## config.mk

```make
export PLATFORM = asap7
export DESIGN_NAME = mc_control_unit_flat
export DESIGN_NICKNAME = d
export VERILOG_FILES = /design/src/rtl/ctrl_pkg.sv /design/src/rtl/mc_control_unit_if.sv /design/src/rtl/mc_control_unit.sv /design/src/flat_wrapper.sv
export SDC_FILE = /design/constraint.sdc
export NUM_CORES = 1
export LEC_CHECK = 0
export BUFFER_PORTS_ARGS = -buffer_cell BUFx2_ASAP7_75t_R
export CAP_MARGIN = 15
export CORE_UTILIZATION = 50
export CORNER = BC
export CTS_BUF_LIST = BUFx16f_ASAP7_75t_R
export DETAILED_ROUTE_END_ITERATION = 8
export GPL_TIMING_DRIVEN = 0
export PLACE_DENSITY = 0.74
export SLEW_MARGIN = 20
export SYNTH_ARGS = -nofsm -noshare
export SYNTH_HDL_FRONTEND = slang
export SYNTH_SLANG_ARGS = --single-unit
```

## constraint.sdc

```tcl
# times in ps, capacitances in fF
create_clock -name clock -period 310 [get_ports clock]
set_input_delay 46.5 -clock clock [delete_from_list [all_inputs] [get_ports clock]]
set_output_delay 46.5 -clock clock [all_outputs]
set_load 1 [all_outputs]
```

## src/rtl/ctrl_pkg.sv

```systemverilog
// rtl/ctrl_pkg.sv - shared state, opcode and datapath-control encodings for the multicycle MIPS core
package ctrl_pkg;

    typedef enum logic [3:0] {
        S_RESET     = 4'd0,
        S_FETCH     = 4'd1,
        S_DECODE    = 4'd2,
        S_R_EXEC    = 4'd3,
        S_R_WB      = 4'd4,
        S_MEM_ADDR  = 4'd5,
        S_MEM_READ  = 4'd6,
        S_MEM_WB    = 4'd7,
        S_MEM_WRITE = 4'd8,
        S_BRANCH    = 4'd9,
        S_ADDI_EXEC = 4'd10,
        S_ADDI_WB   = 4'd11,
        S_JUMP      = 4'd12,
        S_ILLEGAL   = 4'd13
    } state_t;

    localparam logic [5:0] OP_RTYPE = 6'h00;
    localparam logic [5:0] OP_LW    = 6'h23;
    localparam logic [5:0] OP_SW    = 6'h2B;
    localparam logic [5:0] OP_BEQ   = 6'h04;
    localparam logic [5:0] OP_BNE   = 6'h05;
    localparam logic [5:0] OP_ADDI  = 6'h08;
    localparam logic [5:0] OP_J     = 6'h02;

    localparam logic [1:0] ALUOP_ADD   = 2'b00;
    localparam logic [1:0] ALUOP_SUB   = 2'b01;
    localparam logic [1:0] ALUOP_FUNCT = 2'b10;

    localparam logic [1:0] SRCB_B      = 2'b00;
    localparam logic [1:0] SRCB_FOUR   = 2'b01;
    localparam logic [1:0] SRCB_IMM    = 2'b10;
    localparam logic [1:0] SRCB_IMM_SH = 2'b11;

    localparam logic [1:0] PCSRC_ALU    = 2'b00;
    localparam logic [1:0] PCSRC_ALUOUT = 2'b01;
    localparam logic [1:0] PCSRC_JUMP   = 2'b10;

    localparam logic [5:0] FN_ADD = 6'h20;
    localparam logic [5:0] FN_SUB = 6'h22;
    localparam logic [5:0] FN_AND = 6'h24;
    localparam logic [5:0] FN_OR  = 6'h25;
    localparam logic [5:0] FN_NOR = 6'h27;
    localparam logic [5:0] FN_SLT = 6'h2A;

    localparam logic [3:0] ALU_AND = 4'b0000;
    localparam logic [3:0] ALU_OR  = 4'b0001;
    localparam logic [3:0] ALU_ADD = 4'b0010;
    localparam logic [3:0] ALU_SUB = 4'b0110;
    localparam logic [3:0] ALU_SLT = 4'b0111;
    localparam logic [3:0] ALU_NOR = 4'b1100;

    typedef struct packed {
        logic       pc_write;
        logic       pc_write_cond;
        logic       iord;
        logic       mem_read;
        logic       mem_write;
        logic       ir_write;
        logic       mem_to_reg;
        logic       reg_dst;
        logic       reg_write;
        logic       alu_src_a;
        logic [1:0] alu_src_b;
        logic [1:0] alu_op;
        logic [1:0] pc_source;
        logic       illegal_op;
    } ctrl_t;

    // Moore decode; pc_write_cond marks the branch state, the zero/bne qualification is applied outside.
    function automatic ctrl_t state_ctrl(state_t s);
        ctrl_t c;
        c = '0;
        case (s)
            S_FETCH: begin
                c.mem_read  = 1'b1;
                c.ir_write  = 1'b1;
                c.pc_write  = 1'b1;
                c.alu_src_b = SRCB_FOUR;
                c.alu_op    = ALUOP_ADD;
                c.pc_source = PCSRC_ALU;
            end
            S_DECODE: c.alu_src_b = SRCB_IMM_SH;
            S_R_EXEC: begin
                c.alu_src_a = 1'b1;
                c.alu_src_b = SRCB_B;
                c.alu_op    = ALUOP_FUNCT;
            end
            S_R_WB: begin
                c.reg_dst   = 1'b1;
                c.reg_write = 1'b1;
            end
            S_MEM_ADDR, S_ADDI_EXEC: begin
                c.alu_src_a = 1'b1;
                c.alu_src_b = SRCB_IMM;
                c.alu_op    = ALUOP_ADD;
            end
            S_MEM_READ: begin
                c.mem_read = 1'b1;
                c.iord     = 1'b1;
            end
            S_MEM_WB: begin
                c.mem_to_reg = 1'b1;
                c.reg_write  = 1'b1;
            end
            S_MEM_WRITE: begin
                c.mem_write = 1'b1;
                c.iord      = 1'b1;
            end
            S_BRANCH: begin
                c.alu_src_a     = 1'b1;
                c.alu_src_b     = SRCB_B;
                c.alu_op        = ALUOP_SUB;
                c.pc_source     = PCSRC_ALUOUT;
                c.pc_write_cond = 1'b1;
            end
            S_ADDI_WB: c.reg_write = 1'b1;
            S_JUMP: begin
                c.pc_write  = 1'b1;
                c.pc_source = PCSRC_JUMP;
            end
            S_ILLEGAL: c.illegal_op = 1'b1;
            default: c = '0;
        endcase
        return c;
    endfunction

endpackage

```

## src/rtl/mc_control_unit_if.sv

```systemverilog
// rtl/mc_control_unit_if.sv - IR/flag inputs and datapath control outputs of the multicycle control unit
interface mc_control_unit_if;
    logic [5:0] opcode;
    logic [5:0] funct;
    logic       zero;
    logic       mem_ready;
    logic       PCWrite;
    logic       PCWriteCond;
    logic       IorD;
    logic       MemRead;
    logic       MemWrite;
    logic       IRWrite;
    logic       MemtoReg;
    logic       RegDst;
    logic       RegWrite;
    logic       AluSourceA;
    logic [1:0] AluSourceB;
    logic [1:0] AluOP;
    logic [1:0] PCSource;
    logic       illegal_op;
    logic [3:0] state_dbg;

    modport master (
        input  opcode, zero, mem_ready,
        output PCWrite, PCWriteCond, IorD, MemRead, MemWrite, IRWrite, MemtoReg,
               RegDst, RegWrite, AluSourceA, AluSourceB, AluOP, PCSource,
               illegal_op, state_dbg
    );

    modport slave (
        output opcode, funct, zero, mem_ready,
        input  PCWrite, PCWriteCond, IorD, MemRead, MemWrite, IRWrite, MemtoReg,
               RegDst, RegWrite, AluSourceA, AluSourceB, AluOP, PCSource,
               illegal_op, state_dbg
    );
endinterface

```

## src/rtl/mc_control_unit.sv

```systemverilog
// rtl/mc_control_unit.sv - Moore FSM sequencing the multicycle MIPS datapath with memory wait-states
module mc_control_unit
    import ctrl_pkg::*;
#(
    parameter bit MEM_HANDSHAKE = 1'b1
) (
    input  logic                clock,
    input  logic                r_l,
    mc_control_unit_if.master   bus
);

    state_t state_q, state_d;
    ctrl_t  ctrl_q, ctrl_d;
    logic   is_bne_q, is_bne_d;
    logic   is_store_q, is_store_d;
    logic   mem_done;
    logic   fetch_hold;

    assign mem_done   = !MEM_HANDSHAKE || bus.mem_ready;
    assign fetch_hold = (state_q == S_FETCH) && !mem_done;

    always_comb begin
        state_d    = state_q;
        is_bne_d   = is_bne_q;
        is_store_d = is_store_q;
        case (state_q)
            S_RESET:  state_d = S_FETCH;
            S_FETCH:  if (mem_done) state_d = S_DECODE;
            S_DECODE: begin
                is_bne_d   = (bus.opcode == OP_BNE);
                is_store_d = (bus.opcode == OP_SW);
                case (bus.opcode)
                    OP_RTYPE:     state_d = S_R_EXEC;
                    OP_LW, OP_SW: state_d = S_MEM_ADDR;
                    OP_BEQ, OP_BNE: state_d = S_BRANCH;
                    OP_ADDI:      state_d = S_ADDI_EXEC;
                    OP_J:         state_d = S_JUMP;
                    default:      state_d = S_ILLEGAL;
                endcase
            end
            S_R_EXEC:    state_d = S_R_WB;
            S_MEM_ADDR:  state_d = is_store_q ? S_MEM_WRITE : S_MEM_READ;
            S_MEM_READ:  if (mem_done) state_d = S_MEM_WB;
            S_MEM_WRITE: if (mem_done) state_d = S_FETCH;
            S_ADDI_EXEC: state_d = S_ADDI_WB;
            S_R_WB, S_MEM_WB, S_BRANCH, S_ADDI_WB, S_JUMP, S_ILLEGAL: state_d = S_FETCH;
            default:     state_d = S_RESET;
        endcase
        // Outputs are registered alongside the state so they always match state_q.
        ctrl_d = state_ctrl(state_d);
    end

    always_ff @(posedge clock) begin
        if (r_l) begin
            state_q    <= S_RESET;
            ctrl_q     <= '0;
            is_bne_q   <= 1'b0;
            is_store_q <= 1'b0;
        end else begin
            state_q    <= state_d;
            ctrl_q     <= ctrl_d;
            is_bne_q   <= is_bne_d;
            is_store_q <= is_store_d;
        end
    end

    // Strobes are masked by r_l so a memory access aborted by reset releases the bus at once.
    assign bus.MemRead     = ctrl_q.mem_read  && !r_l;
    assign bus.MemWrite    = ctrl_q.mem_write && !r_l;
    assign bus.PCWrite     = ctrl_q.pc_write  && !fetch_hold;
    assign bus.IRWrite     = ctrl_q.ir_write  && !fetch_hold;
    assign bus.PCWriteCond = ctrl_q.pc_write_cond && (bus.zero ^ is_bne_q);
    assign bus.IorD        = ctrl_q.iord;
    assign bus.MemtoReg    = ctrl_q.mem_to_reg;
    assign bus.RegDst      = ctrl_q.reg_dst;
    assign bus.RegWrite    = ctrl_q.reg_write;
    assign bus.AluSourceA  = ctrl_q.alu_src_a;
    assign bus.AluSourceB  = ctrl_q.alu_src_b;
    assign bus.AluOP       = ctrl_q.alu_op;
    assign bus.PCSource    = ctrl_q.pc_source;
    assign bus.illegal_op  = ctrl_q.illegal_op;
    assign bus.state_dbg   = state_q;

endmodule

```

## src/flat_wrapper.sv

```systemverilog
// flat-port wrapper written by rule: the top's interface ports become plain ports
module mc_control_unit_flat import ctrl_pkg::*;
#(
    parameter bit MEM_HANDSHAKE = 1'b1
)
  (clock, r_l, bus_opcode, bus_zero, bus_mem_ready, bus_PCWrite, bus_PCWriteCond, bus_IorD, bus_MemRead, bus_MemWrite, bus_IRWrite, bus_MemtoReg, bus_RegDst, bus_RegWrite, bus_AluSourceA, bus_AluSourceB, bus_AluOP, bus_PCSource, bus_illegal_op, bus_state_dbg);
  mc_control_unit_if bus_i ();
  input  logic clock;
  input  logic r_l;
  input wire logic [$bits(bus_i.opcode)-1:0] bus_opcode;
  input wire logic [$bits(bus_i.zero)-1:0] bus_zero;
  input wire logic [$bits(bus_i.mem_ready)-1:0] bus_mem_ready;
  output wire logic [$bits(bus_i.PCWrite)-1:0] bus_PCWrite;
  output wire logic [$bits(bus_i.PCWriteCond)-1:0] bus_PCWriteCond;
  output wire logic [$bits(bus_i.IorD)-1:0] bus_IorD;
  output wire logic [$bits(bus_i.MemRead)-1:0] bus_MemRead;
  output wire logic [$bits(bus_i.MemWrite)-1:0] bus_MemWrite;
  output wire logic [$bits(bus_i.IRWrite)-1:0] bus_IRWrite;
  output wire logic [$bits(bus_i.MemtoReg)-1:0] bus_MemtoReg;
  output wire logic [$bits(bus_i.RegDst)-1:0] bus_RegDst;
  output wire logic [$bits(bus_i.RegWrite)-1:0] bus_RegWrite;
  output wire logic [$bits(bus_i.AluSourceA)-1:0] bus_AluSourceA;
  output wire logic [$bits(bus_i.AluSourceB)-1:0] bus_AluSourceB;
  output wire logic [$bits(bus_i.AluOP)-1:0] bus_AluOP;
  output wire logic [$bits(bus_i.PCSource)-1:0] bus_PCSource;
  output wire logic [$bits(bus_i.illegal_op)-1:0] bus_illegal_op;
  output wire logic [$bits(bus_i.state_dbg)-1:0] bus_state_dbg;
  assign bus_i.opcode = bus_opcode;
  assign bus_i.zero = bus_zero;
  assign bus_i.mem_ready = bus_mem_ready;
  assign bus_PCWrite = bus_i.PCWrite;
  assign bus_PCWriteCond = bus_i.PCWriteCond;
  assign bus_IorD = bus_i.IorD;
  assign bus_MemRead = bus_i.MemRead;
  assign bus_MemWrite = bus_i.MemWrite;
  assign bus_IRWrite = bus_i.IRWrite;
  assign bus_MemtoReg = bus_i.MemtoReg;
  assign bus_RegDst = bus_i.RegDst;
  assign bus_RegWrite = bus_i.RegWrite;
  assign bus_AluSourceA = bus_i.AluSourceA;
  assign bus_AluSourceB = bus_i.AluSourceB;
  assign bus_AluOP = bus_i.AluOP;
  assign bus_PCSource = bus_i.PCSource;
  assign bus_illegal_op = bus_i.illegal_op;
  assign bus_state_dbg = bus_i.state_dbg;
  mc_control_unit #(.MEM_HANDSHAKE(MEM_HANDSHAKE)) u_core (.clock(clock), .r_l(r_l), .bus(bus_i));
endmodule
```

======== Word-level counts from Yosys, hierarchy flattened ========
Cells that the tools add are included.
storage, ports and cells
  register bits after elaboration ......... 23
  input port bits ......................... 10
  word-level logic and storage cells ...... 90
operators by class
  equality and inequality tests ........... 32
  mux-type cells .......................... 20
  bitwise logic cells ..................... 1
  reductions and logical operators ........ 20
operators by type and width
  operator              number
  $eq A4 B4 Y1 const B  12
  $eq A4 B3 Y1 const B  8
  $pmux W4 S8           1
  $pmux W4 S5           1
  $eq A4 B2 Y1 const B  4
  $mux W4               4
  $eq A6 B3 Y1 const B  2
  $eq A6 B6 Y1 const B  2
  $reduce_or A2 Y1      6
  $mux W1               11
  $eq A4 B1 Y1 const B  2
  $pmux W2 S2           2
  $reduce_or A7 Y1      1
  $eq A6 B2 Y1 const B  1
  $eq A6 B4 Y1 const B  1
  $logic_and A1 B1 Y1   6
  $logic_not A6 Y1      1
  $pmux W2 S3           1
  $logic_not A4 Y1      1
  $reduce_or A4 Y1      1
  $logic_not A1 Y1      3
  $reduce_or A3 Y1      1
  $xor A1 B1 Y1         1

======== Longest topological paths before layout ========
Gate-level depths: netlist of the first run.
  word-level depth ........................ 7
  mapped depth ............................ 9

======== Worst setup path before layout of the first run ========
Ideal clock, no wire load.
  kind .................................... register to register
  start ................................... reg u_core.state_q[0] (netlist: u_core.bus.state_dbg[0])
  end ..................................... reg u_core.ctrl_q, in the netlist u_core.bus.AluSourceA
  library setup time ...................... 15.3 ps
  data arrival time ....................... 230.8 ps
  required time ........................... 294.7 ps
  slack ................................... 63.9 ps
  cell stages (with the launch flop) ...... 9
  buffers on the path ..................... 1
  cells stage by stage .................... DFFHQNx1 INVx3 BUFx12f OA211x2 OAI21x1 AOI221x1 OR4x1 OA211x2 NOR2x2
between the ends
  cells in the longest elaborated chain, start to end .. 6
  elaborated cells on any way between the ends .. 25
  those cells by class .................... eq/ne: 17; mux: 5; reduce/logical: 3
RTL lines
  item                                  RTL line               source
  from (decl)                           mc_control_unit.sv:12  state_t state_q, state_d;
  from (signal assigned)                mc_control_unit.sv:60  state_q <= state_d;
  $eq A4 B3 Y1 (tied with other cells)  mc_control_unit.sv:26  case (state_q)
  $reduce_or A7 Y1 (no line)            n/a
  $pmux W4 S8 (*)                       mc_control_unit.sv:26
  $eq A4 B2 Y1 (tied with other cells)  ctrl_pkg.sv:77         case (s)
  $reduce_or A4 Y1 (no line) (*)        n/a
  $mux W1 (*)                           ctrl_pkg.sv:77
  to (signal assigned)                  mc_control_unit.sv:61  ctrl_q <= ctrl_d;
  to (decl)                             mc_control_unit.sv:13  ctrl_t ctrl_q, ctrl_d;
Every way passes the cells marked *; elsewhere a longest branch is shown, timed or not.
A chain may end at the register's enable or synchronous reset.

======== Worst setup path after layout of the first run ========
Ends and elaborated chain as after synthesis.

==> reports/summary.txt, run 1 <==
Row count: 21
Largest net degree at the start of global routing: 13
CTS Root Cell: BUFx16f
Vias: 1221
CTS Buf Count: 3
Place WS: 50.2 ps
DR DRC count: 0
Compound-Gate Fraction of Synth Area: 0.131
Cell mode on critical path: OA211x2
Pre-antenna DRT Iters: 2
Remaining global-route overflow: 0
Class of the worst hold path: in -> reg
Detailed placement HPWL: 240 um
Sequential area share after synthesis: 0.379
PwrDens: 15500 nW/um2
Total wire length: 301 um
I/O pins: 31
First-pass GRT wire length: 510 um
Buffers on Ports: 29
CTS tree: built
Sequential group share of total power: 0.385
Routed Antenna Nets: 0
Ys async rst share: 0
Routed len/inst: 1.40 um
Crit path max fanout: 10
Die H: 7.95 um
Crit path cell chain: INVx3 -> BUFx12f -> OA211x2 -> OAI21x1 -> AOI221x1 -> OR4x1 -> OA211x2 -> NOR2x2
R2r setup slk: 52 ps
Worst Setup Path Type: reg -> reg
Slew Limit Fails: 0
Hold path depth: 2
Adder-Cell Fraction of Synth Area: 0
Status: finished, final reports clean
Relative slew slack: 0.701
Post-synthesis xor/xnor area fraction: 0.0272
Core Box Area: 33.4 um2
Routability cong.: 0.464
Crit. End Element: flip-flop
R2r startpoint: u_core.bus.state_dbg[0]
Clock power frac: 0.379
Final hold violation count: 0
Pleak: 14.7 nW
Unrepaired setup endpoints after global routing: no
Crit share post-route: 0.832
Setup TNS: 0 ps
Hold path startpoint: r_l
Cell Area, Synth: 17.7 um2
Hold Path Sink: u_core.bus.RegWrite
Fmax: 3.88 GHz
Nets@finish: 184
Combinational share of power: 0.236
Max-Cap Viols: 0
Placed inst area: 21.0 um2
Final setup viols: 0
Most common cell after layout, fill and taps aside: BUFx2
Syn Nets: 150
Min Tclk post-route: 258 ps
Sw power: 0.0841 mW
Ant diodes: 0
Crit start category: flip-flop
Worst hold slack: 38.1 ps
Top_reg_cell synth: DFFHQNx1
P_int: 0.258 mW
Yosys cell types: 36
#FFs+latches synth: 23
Reg2reg path depth: 8
Clk slew on worst S/H paths: 8 ps
Clock Latency Late Sink: 29 ps
Synth Warn #: 1
Total Power: 0.342 mW
Critical path's slowest cell: DFFHQNx1
Worst path max stage delay: 51 ps
Tot GR Track Use: 0.0654
Via density: 5.68
Crit path max-delay family: compound AO/OA/AOI/OAI gates
DR iter-0 viols: 18
Largest family of logic cells by synthesized area: simple AND/OR/NAND/NOR gates
RR Endpoint: u_core.bus.AluSourceA
Fraction of layout cells with a size suffix above 1: 0.474
Vias in the first global route: 1231
Area growth, synth to finish: 24.6%
Initial Util: 0.530
Worst Path Required: 329 ps
Die area: 63.2 um2
CTS Hold Bufs: 0
Post-synthesis simple-gate area fraction: 0.339
Final Instance Area: 22.0 um2
Sink Count: 23
Final WS setup: 52.0 ps
Worst Max-Slew Pin Slew: 95.8 ps
Worst Path Arrival: 277 ps
Postcts setup bufs: 0
Avg Cell Area, Syn: 0.126 um2
Die width: 7.95 um
Peak supply drop: 12.6 mV
Syn Inst Count: 140
H-tree Lvls: 1
Switching Share: 0.246
Post-CTS Resized: 0
Clock buffer depth: 2
Commonest cells after routing, fill and taps aside: BUFx2, DFFHQNx1, INVx1
WP buf/inv: 2
Worst clock skew: 1.79 ps
-- flip-flops by register name, indices dropped and copies added, names as in the netlist --
signal and flops:
u_core.bus.RegDst 1, u_core.bus.illegal_op 1, u_core.ctrl_q 5, u_core.bus.AluSourceA 1, u_core.bus.AluSourceB 2, u_core.bus.AluOP 2
u_core.bus.MemtoReg 1, u_core.bus.PCSource 2, u_core.bus.IorD 1, u_core.bus.RegWrite 1, u_core.bus.state_dbg 4, u_core.is_bne_q 1
u_core.is_store_q 1
-- layer usage --
metal	global-route usage	wire, um
M2	0.122	101
M3	0.137	152
M4	0.0307	24
M5	0.0290	22
M6	0	0
M7	0	0
-- worst max path at each step --
| stage | startpoint | endpoint | slack (ps) | cells after the start |
|---|---|---|---|---|
| 6_report | u_core.bus.state_dbg[0] | u_core.bus.AluSourceA | 52 | 8 |
| 5_1_grt | u_core.bus.state_dbg[0] | u_core.bus.AluSourceA | 44 | 8 |
| 4_1_cts | u_core.bus.state_dbg[0] | u_core.bus.AluSourceA | 53 | 8 |
| 3_5_place_dp | u_core.bus.state_dbg[0] | u_core.bus.AluSourceA | 50 | 8 |
| 3_3_place_gp | u_core.bus.state_dbg[0] | u_core.bus.AluSourceA | 52 | 8 |
| 2_1_floorplan | u_core.bus.state_dbg[0] | u_core.bus.AluSourceA | 64 | 8 |
-- power groups by stage --
| stage | clock [mW] | combinational, mW | sequential [mW] |
|---|---|---|---|
| after floorplan | 0 | 0.0637 | 0.134 |
| after global placement | 0 | 0.0796 | 0.134 |
| after detailed placement | 0 | 0.0804 | 0.134 |
| after CTS | 0.131 | 0.0809 | 0.132 |
| after global routing | 0.135 | 0.0843 | 0.132 |
| final | 0.130 | 0.0805 | 0.132 |
-- area by class of cell --
type                       instances  area [um2]
fill                             182        11.3
multi-input combinational         84        8.79
sequential                        23        6.71
timing repair buffer              29        2.11
tap                               42        1.22
buffer                            11        1.09
inverter                          22        1.09
clock buffer                       3       0.962
clock inverter                     1      0.0437
-- logic make-up after synthesis --
kind of cell	count (synthesis)
buf+inv	33
simple gates	60
xor+xnor	3
flops	23
compound gates	21
-- worst reg2reg max path: cells and delay by family (launching register included) --
kind                   cells  stage delay, ps
AO/OA/AOI/OAI              4             117
AND/OR/NAND/NOR            2              53
flip-flops                 1              51
buffers and inverters      2              28
-- through the flow --
step / instances / util
final: 215 / 0.660
after global routing: 215 / 0.660
after CTS: 215 / 0.660
after detailed placement: 211 / 0.630
after global placement: 211 / 0.630
after floorplan: 140 / -
-- Yosys cell counts (2+ instances only) --
cell type,n,area (um2)
AND2x2,14,1.22
OAI21x1,2,0.233
BUFx2,7,0.510
OA211x2,3,0.350
AOI21x1,3,0.350
AND3x1,10,0.875
OA21x2,5,0.510
OR5x1,3,0.350
AO21x1,4,0.350
BUFx3,2,0.175
AO21x2,2,0.204
NOR2x2,2,0.292
OR3x1,3,0.262
OR2x2,2,0.175
NOR3x1,2,0.321
DFFHQNx1,23,6.71
OR4x1,3,0.306
INVx1,18,0.787
NOR2x1,13,1.14
XNOR2x2,2,0.321
INVx4,2,0.175
No activity file was read; power rests on OpenSTA's default activity.
==> run 2: changes to the inputs <==
==> constraint.sdc (replaced) <==
# times in ps, capacitances in fF
create_clock -name clock -period 260 [get_ports clock]
set_input_delay 39 -clock clock [delete_from_list [all_inputs] [get_ports clock]]
set_output_delay 39 -clock clock [all_outputs]
set_load 1 [all_outputs]
==> run 2 against run 1 <==
Effect of this change: non-clock buffer count up 3; via count is 4.3% higher; sequential share of layout area shrank 0.52 points; first-iteration DRC count increased by 17%; critical path depth unchanged; maximum frequency is 5.5% higher; global-route usage stayed put; wire length increased by 3.7%; sequential power increased by 19%; critical endpoint unchanged; largest cell class unchanged; highest routed layer unchanged.
==> reports/summary.txt, run 2 (synthesized netlist as in run 1, its figures left out) <==
Status: finished, final reports clean
Biggest register: u_core.ctrl_q
Routed Antenna Nets: 0
Postcts setup bufs: 0
Routed length on M2: 102 um
Setup TNS: 0 ps
Hold path startpoint: r_l
Worst Setup Path Type: reg -> reg
Final hold violation count: 0
Via density: 5.84
CTS Buf Count: 3
Crit start category: flip-flop
Buffers on Ports: 29
CTS Root Cell: BUFx16f
Clock Latency Late Sink: 29 ps
Commonest cells after routing, fill and taps aside: BUFx2, DFFHQNx1, INVx1
Unrepaired setup endpoints after global routing: no
Die H: 7.95 um
Fmax: 4.09 GHz
Peak supply drop: 14.8 mV
Detailed placement HPWL: 240 um
Slew Limit Fails: 0
Worst Max-Slew Pin Slew: 53.2 ps
Crit. Startpoint: u_core.bus.state_dbg[0]
PwrDens: 18600 nW/um2
CTS tree: built
Vias in the first global route: 1231
Placed inst area: 21.0 um2
Vias: 1273
Final Instance Area: 22.4 um2
Sink Count: 23
H-tree Lvls: 1
Final cell count without fillers: 218
I/O pins: 31
Remaining global-route overflow: 0
Worst Path Arrival: 264 ps
Most common cell after layout, fill and taps aside: BUFx2
DR iter-0 viols: 21
M4 WL post-DR: 25 um
Area growth, synth to finish: 26.7%
Worst clock skew: 1.56 ps
DR DRC count: 0
Core Box Area: 33.4 um2
Pleak: 15.1 nW
Post-CTS Resized: 0
Relative slew slack: 0.834
Fraction of layout cells with a size suffix above 1: 0.483
Post-Place Cells: 211
Initial Util: 0.530
Die width: 7.95 um
R2r setup slk: 15 ps
M3 WL post-DR: 161 um
Max reg flops: 5
Class of the worst hold path: in -> reg
Routed len/inst: 1.43 um
Crit share post-route: 0.941
Row count: 21
Routability cong.: 0.464
First-pass GRT wire length: 510 um
Pre-antenna DRT Iters: 2
Min Tclk post-route: 245 ps
Nets@finish: 187
Ant diodes: 0
Clk slew on worst S/H paths: 8 ps
Clock buffer depth: 2
R2r startpoint: u_core.bus.state_dbg[0]
Die area: 63.2 um2
Worst Path Required: 279 ps
Crit path max fanout: 10
CTS Hold Bufs: 0
Crit. End Element: flip-flop
Max-Cap Viols: 0
Total wire length: 312 um
Largest net degree at the start of global routing: 13
Tot GR Track Use: 0.0654
Final setup viols: 0
-- run 2: cell types whose count changed in the layout (fill, tap and decap cells not counted), sizes merged --
cell | previous run | this run
BUF | 43 | 46
-- run 2: power by group --
group | internal [mW] | switching, mW | total [mW]
registers | 0.151 | 0.00585 | 0.157
clock network | 0.106 | 0.0485 | 0.155
logic | 0.0569 | 0.0488 | 0.106
-- run 2: final cells by class --
class / instances / area [um2]
Inverter: 22 / 1.09
Sequential cell: 23 / 6.71
Clock buffer: 3 / 0.962
Clock inverter: 1 / 0.0437
Fill cell: 179 / 11.0
Multi-Input combinational cell: 84 / 8.79
Buffer: 11 / 1.09
Tap cell: 42 / 1.22
Timing Repair Buffer: 32 / 2.49
-- run 2: per-layer routing --
metal | GRT usage | part of all wire
M2 | 0.122 | 0.33
M3 | 0.137 | 0.52
M4 | 0.0307 | 0.080
M5 | 0.0290 | 0.074
M6 | 0 | 0
M7 | 0 | 0
-- run 2: stage by stage --
stage	power [mW]	setup WS [ps]	utilization	hold slack (ps)
floorplan	0.236	13.9	-	52.5
global placement	0.255	2.29	0.630	54.0
detailed placement	0.256	0.245	0.630	54.9
CTS	0.409	2.96	0.660	30.4
global route	0.428	11.1	0.671	30.2
finish	0.417	15.4	0.671	30.4
-- run 2: critical path: stages (launching register included) --
cell and delay, ps:
DFFHQNx1 51, INVx3 11, BUFx12f 15, AND4x1 17
AO32x1 29, OR3x1 35, OR4x1 34, OA211x2 32
NOR2x2 7
-- run 2: path summary, 6_finish.rpt --
kind,end,depth (start not counted)
max,u_core.bus.AluSourceA,8
min,u_core.bus.RegWrite,2
max reg2reg,u_core.bus.AluSourceA,8
min reg2reg,u_core.is_bne_q,2
==> run 3: changes to the inputs <==
--- a/config.mk
+++ b/config.mk
@@ -7,6 +7,7 @@
 export LEC_CHECK = 0
 export BUFFER_PORTS_ARGS = -buffer_cell BUFx2_ASAP7_75t_R
 export CAP_MARGIN = 15
+export CORE_ASPECT_RATIO = 0.8
 export CORE_UTILIZATION = 50
 export CORNER = BC
 export CTS_BUF_LIST = BUFx16f_ASAP7_75t_R
==> run 3 against run 2 <==
Effect of this change: design area decreased by 1.1%; via count shrank 4.5%; cell count fell by 2.3%; die area increased by 0.23%; non-clock buffer count is 1 lower; sequential share of layout area up 0.33 points; flip-flop and latch count stayed put; sequential power is essentially flat; count of clock-buffer cells in the layout did not move; clock power about the same; clock skew is 0.056 ps lower; global-route usage down 0.52 points.
==> reports/summary.txt, run 3 (synthesized netlist as in run 1, its figures left out) <==
Largest net degree at the start of global routing: 14
Sequential group share of total power: 0.379
Crit path max fanout: 10
PwrDens: 18700 nW/um2
Critical path's slowest cell: DFFHQNx1
DR DRC count: 0
Detailed placement HPWL: 238 um
Crit start category: flip-flop
Clock buffer depth: 2
Max reg flops: 5
Row count: 19
Die width: 8.65 um
Remaining global-route overflow: 0
Pre-antenna DRT Iters: 3
Post-Place Cells: 207
Via density: 5.71
Sw power: 0.102 mW
Class of the worst hold path: in -> reg
M3 WL post-DR: 137 um
Combinational share of power: 0.245
H-tree Lvls: 1
Crit path max-delay family: simple AND/OR/NAND/NOR gates
P_int: 0.312 mW
CTS Hold Bufs: 0
Crit. Startpoint: u_core.bus.state_dbg[0]
Fmax: 4.12 GHz
Postcts setup bufs: 0
Fillers: 166
Vias: 1216
Vias in the first global route: 1160
Worst Setup Path Type: reg -> reg
Area growth, synth to finish: 25.3%
Worst Path Required: 280 ps
I/O pins: 31
R2r startpoint: u_core.bus.state_dbg[0]
Switching Share: 0.247
Worst Max-Slew Pin Slew: 53.8 ps
Final hold violation count: 0
Clock power frac: 0.376
First-pass GRT wire length: 487 um
Fin util: 0.656
Worst clock skew: 1.50 ps
Routed len/inst: 1.39 um
Die area: 63.3 um2
Worst Path Arrival: 262 ps
Commonest cells after routing, fill and taps aside: BUFx2, DFFHQNx1, INVx1
CTS Buf Count: 3
Worst hold slack: 32.4 ps
Worst path max stage delay: 52 ps
Buffers on Ports: 29
Hold path startpoint: r_l
CTS tree: built
Initial Util: 0.523
Clock Latency Late Sink: 28 ps
DR iter-0 viols: 34
Final setup viols: 0
Max-Cap Viols: 0
Biggest register: u_core.ctrl_q
Post-CTS Resized: 0
M4 WL post-DR: 27 um
Final cell count without fillers: 213
Routed length on M2: 116 um
Clk slew on worst S/H paths: 9 ps
Core Box Area: 33.8 um2
Pleak: 14.9 nW
Crit. End Element: flip-flop
Peak supply drop: 6.39 mV
WP buf/inv: 2
Status: finished, final reports clean
CTS Root Cell: BUFx16f
Crit path cell chain: INVx3 -> BUFx12f -> AND4x1 -> AO32x1 -> OR3x1 -> OR4x1 -> OA211x2 -> NOR2x2
Routed Antenna Nets: 0
Unrepaired setup endpoints after global routing: no
Crit share post-route: 0.933
Slew Limit Fails: 0
Total wire length: 296 um
Ant diodes: 0
Min Tclk post-route: 243 ps
Nets@finish: 186
Most common cell after layout, fill and taps aside: BUFx2
Tot GR Track Use: 0.0602
Sink Count: 23
Die H: 7.32 um
Routability cong.: 0.465
Fraction of layout cells with a size suffix above 1: 0.486
Relative slew slack: 0.832
## run 3: cell types whose count changed in the layout (fill, tap and decap cells not counted)
cell | previous run | this run
BUFx6f | 3 | 2
INVx1 | 19 | 18
INVx2 | 1 | 2
## run 3: power by group through the flow
stage	Clock, mW	Sequential, mW	Combinational, mW
after CTS	0.156	0.157	0.0966
final	0.156	0.157	0.102
after global placement	0	0.160	0.0952
after floorplan	0	0.160	0.0760
after global routing	0.160	0.157	0.106
after detailed placement	0	0.160	0.0963
## run 3: layer usage
metal | vias up | part of all wire | global-route usage
M7 | - | 0 | 0
M6 | 0 | 0 | 0
M5 | 0 | 0.051 | 0.0232
M4 | 18 | 0.091 | 0.0290
M3 | 59 | 0.46 | 0.117
M2 | 616 | 0.39 | 0.126
M1 | 523 | - | -
## run 3: area by class of cell
cell class | count | area, um2 | area share
Buffer | 11 | 1.09 | 0.0493
Clock buffer | 3 | 0.962 | 0.0434
Clock inverter | 1 | 0.0583 | 0.00263
Inverter | 22 | 1.09 | 0.0493
Multi-Input combinational cell | 84 | 8.79 | 0.397
Sequential cell | 23 | 6.71 | 0.303
Tap cell | 38 | 1.11 | 0.0500
Timing Repair Buffer | 31 | 2.35 | 0.106
## run 3: path summary, 6_finish.rpt
kind | endpoint | slack (ps) | depth (start not counted)
worst max register to register | u_core.bus.AluSourceA | 17 | 8
worst min register to register | u_core.is_bne_q | 55 | 2
worst min-delay path | u_core.bus.RegWrite | 32 | 2
worst max-delay path | u_core.bus.AluSourceA | 17 | 8
## run 3: per-stage QoR
stage	TNS (ps)	setup WS, ps	total power [mW]	area [um2]
CTS	0	1.49	0.410	21.9
finish	0	17.5	0.414	22.2
floorplan	0	13.9	0.236	17.7
global route	0	12.6	0.423	22.2
detailed placement	-1.96	-1.96	0.256	20.9
global placement	0	0.648	0.255	20.9
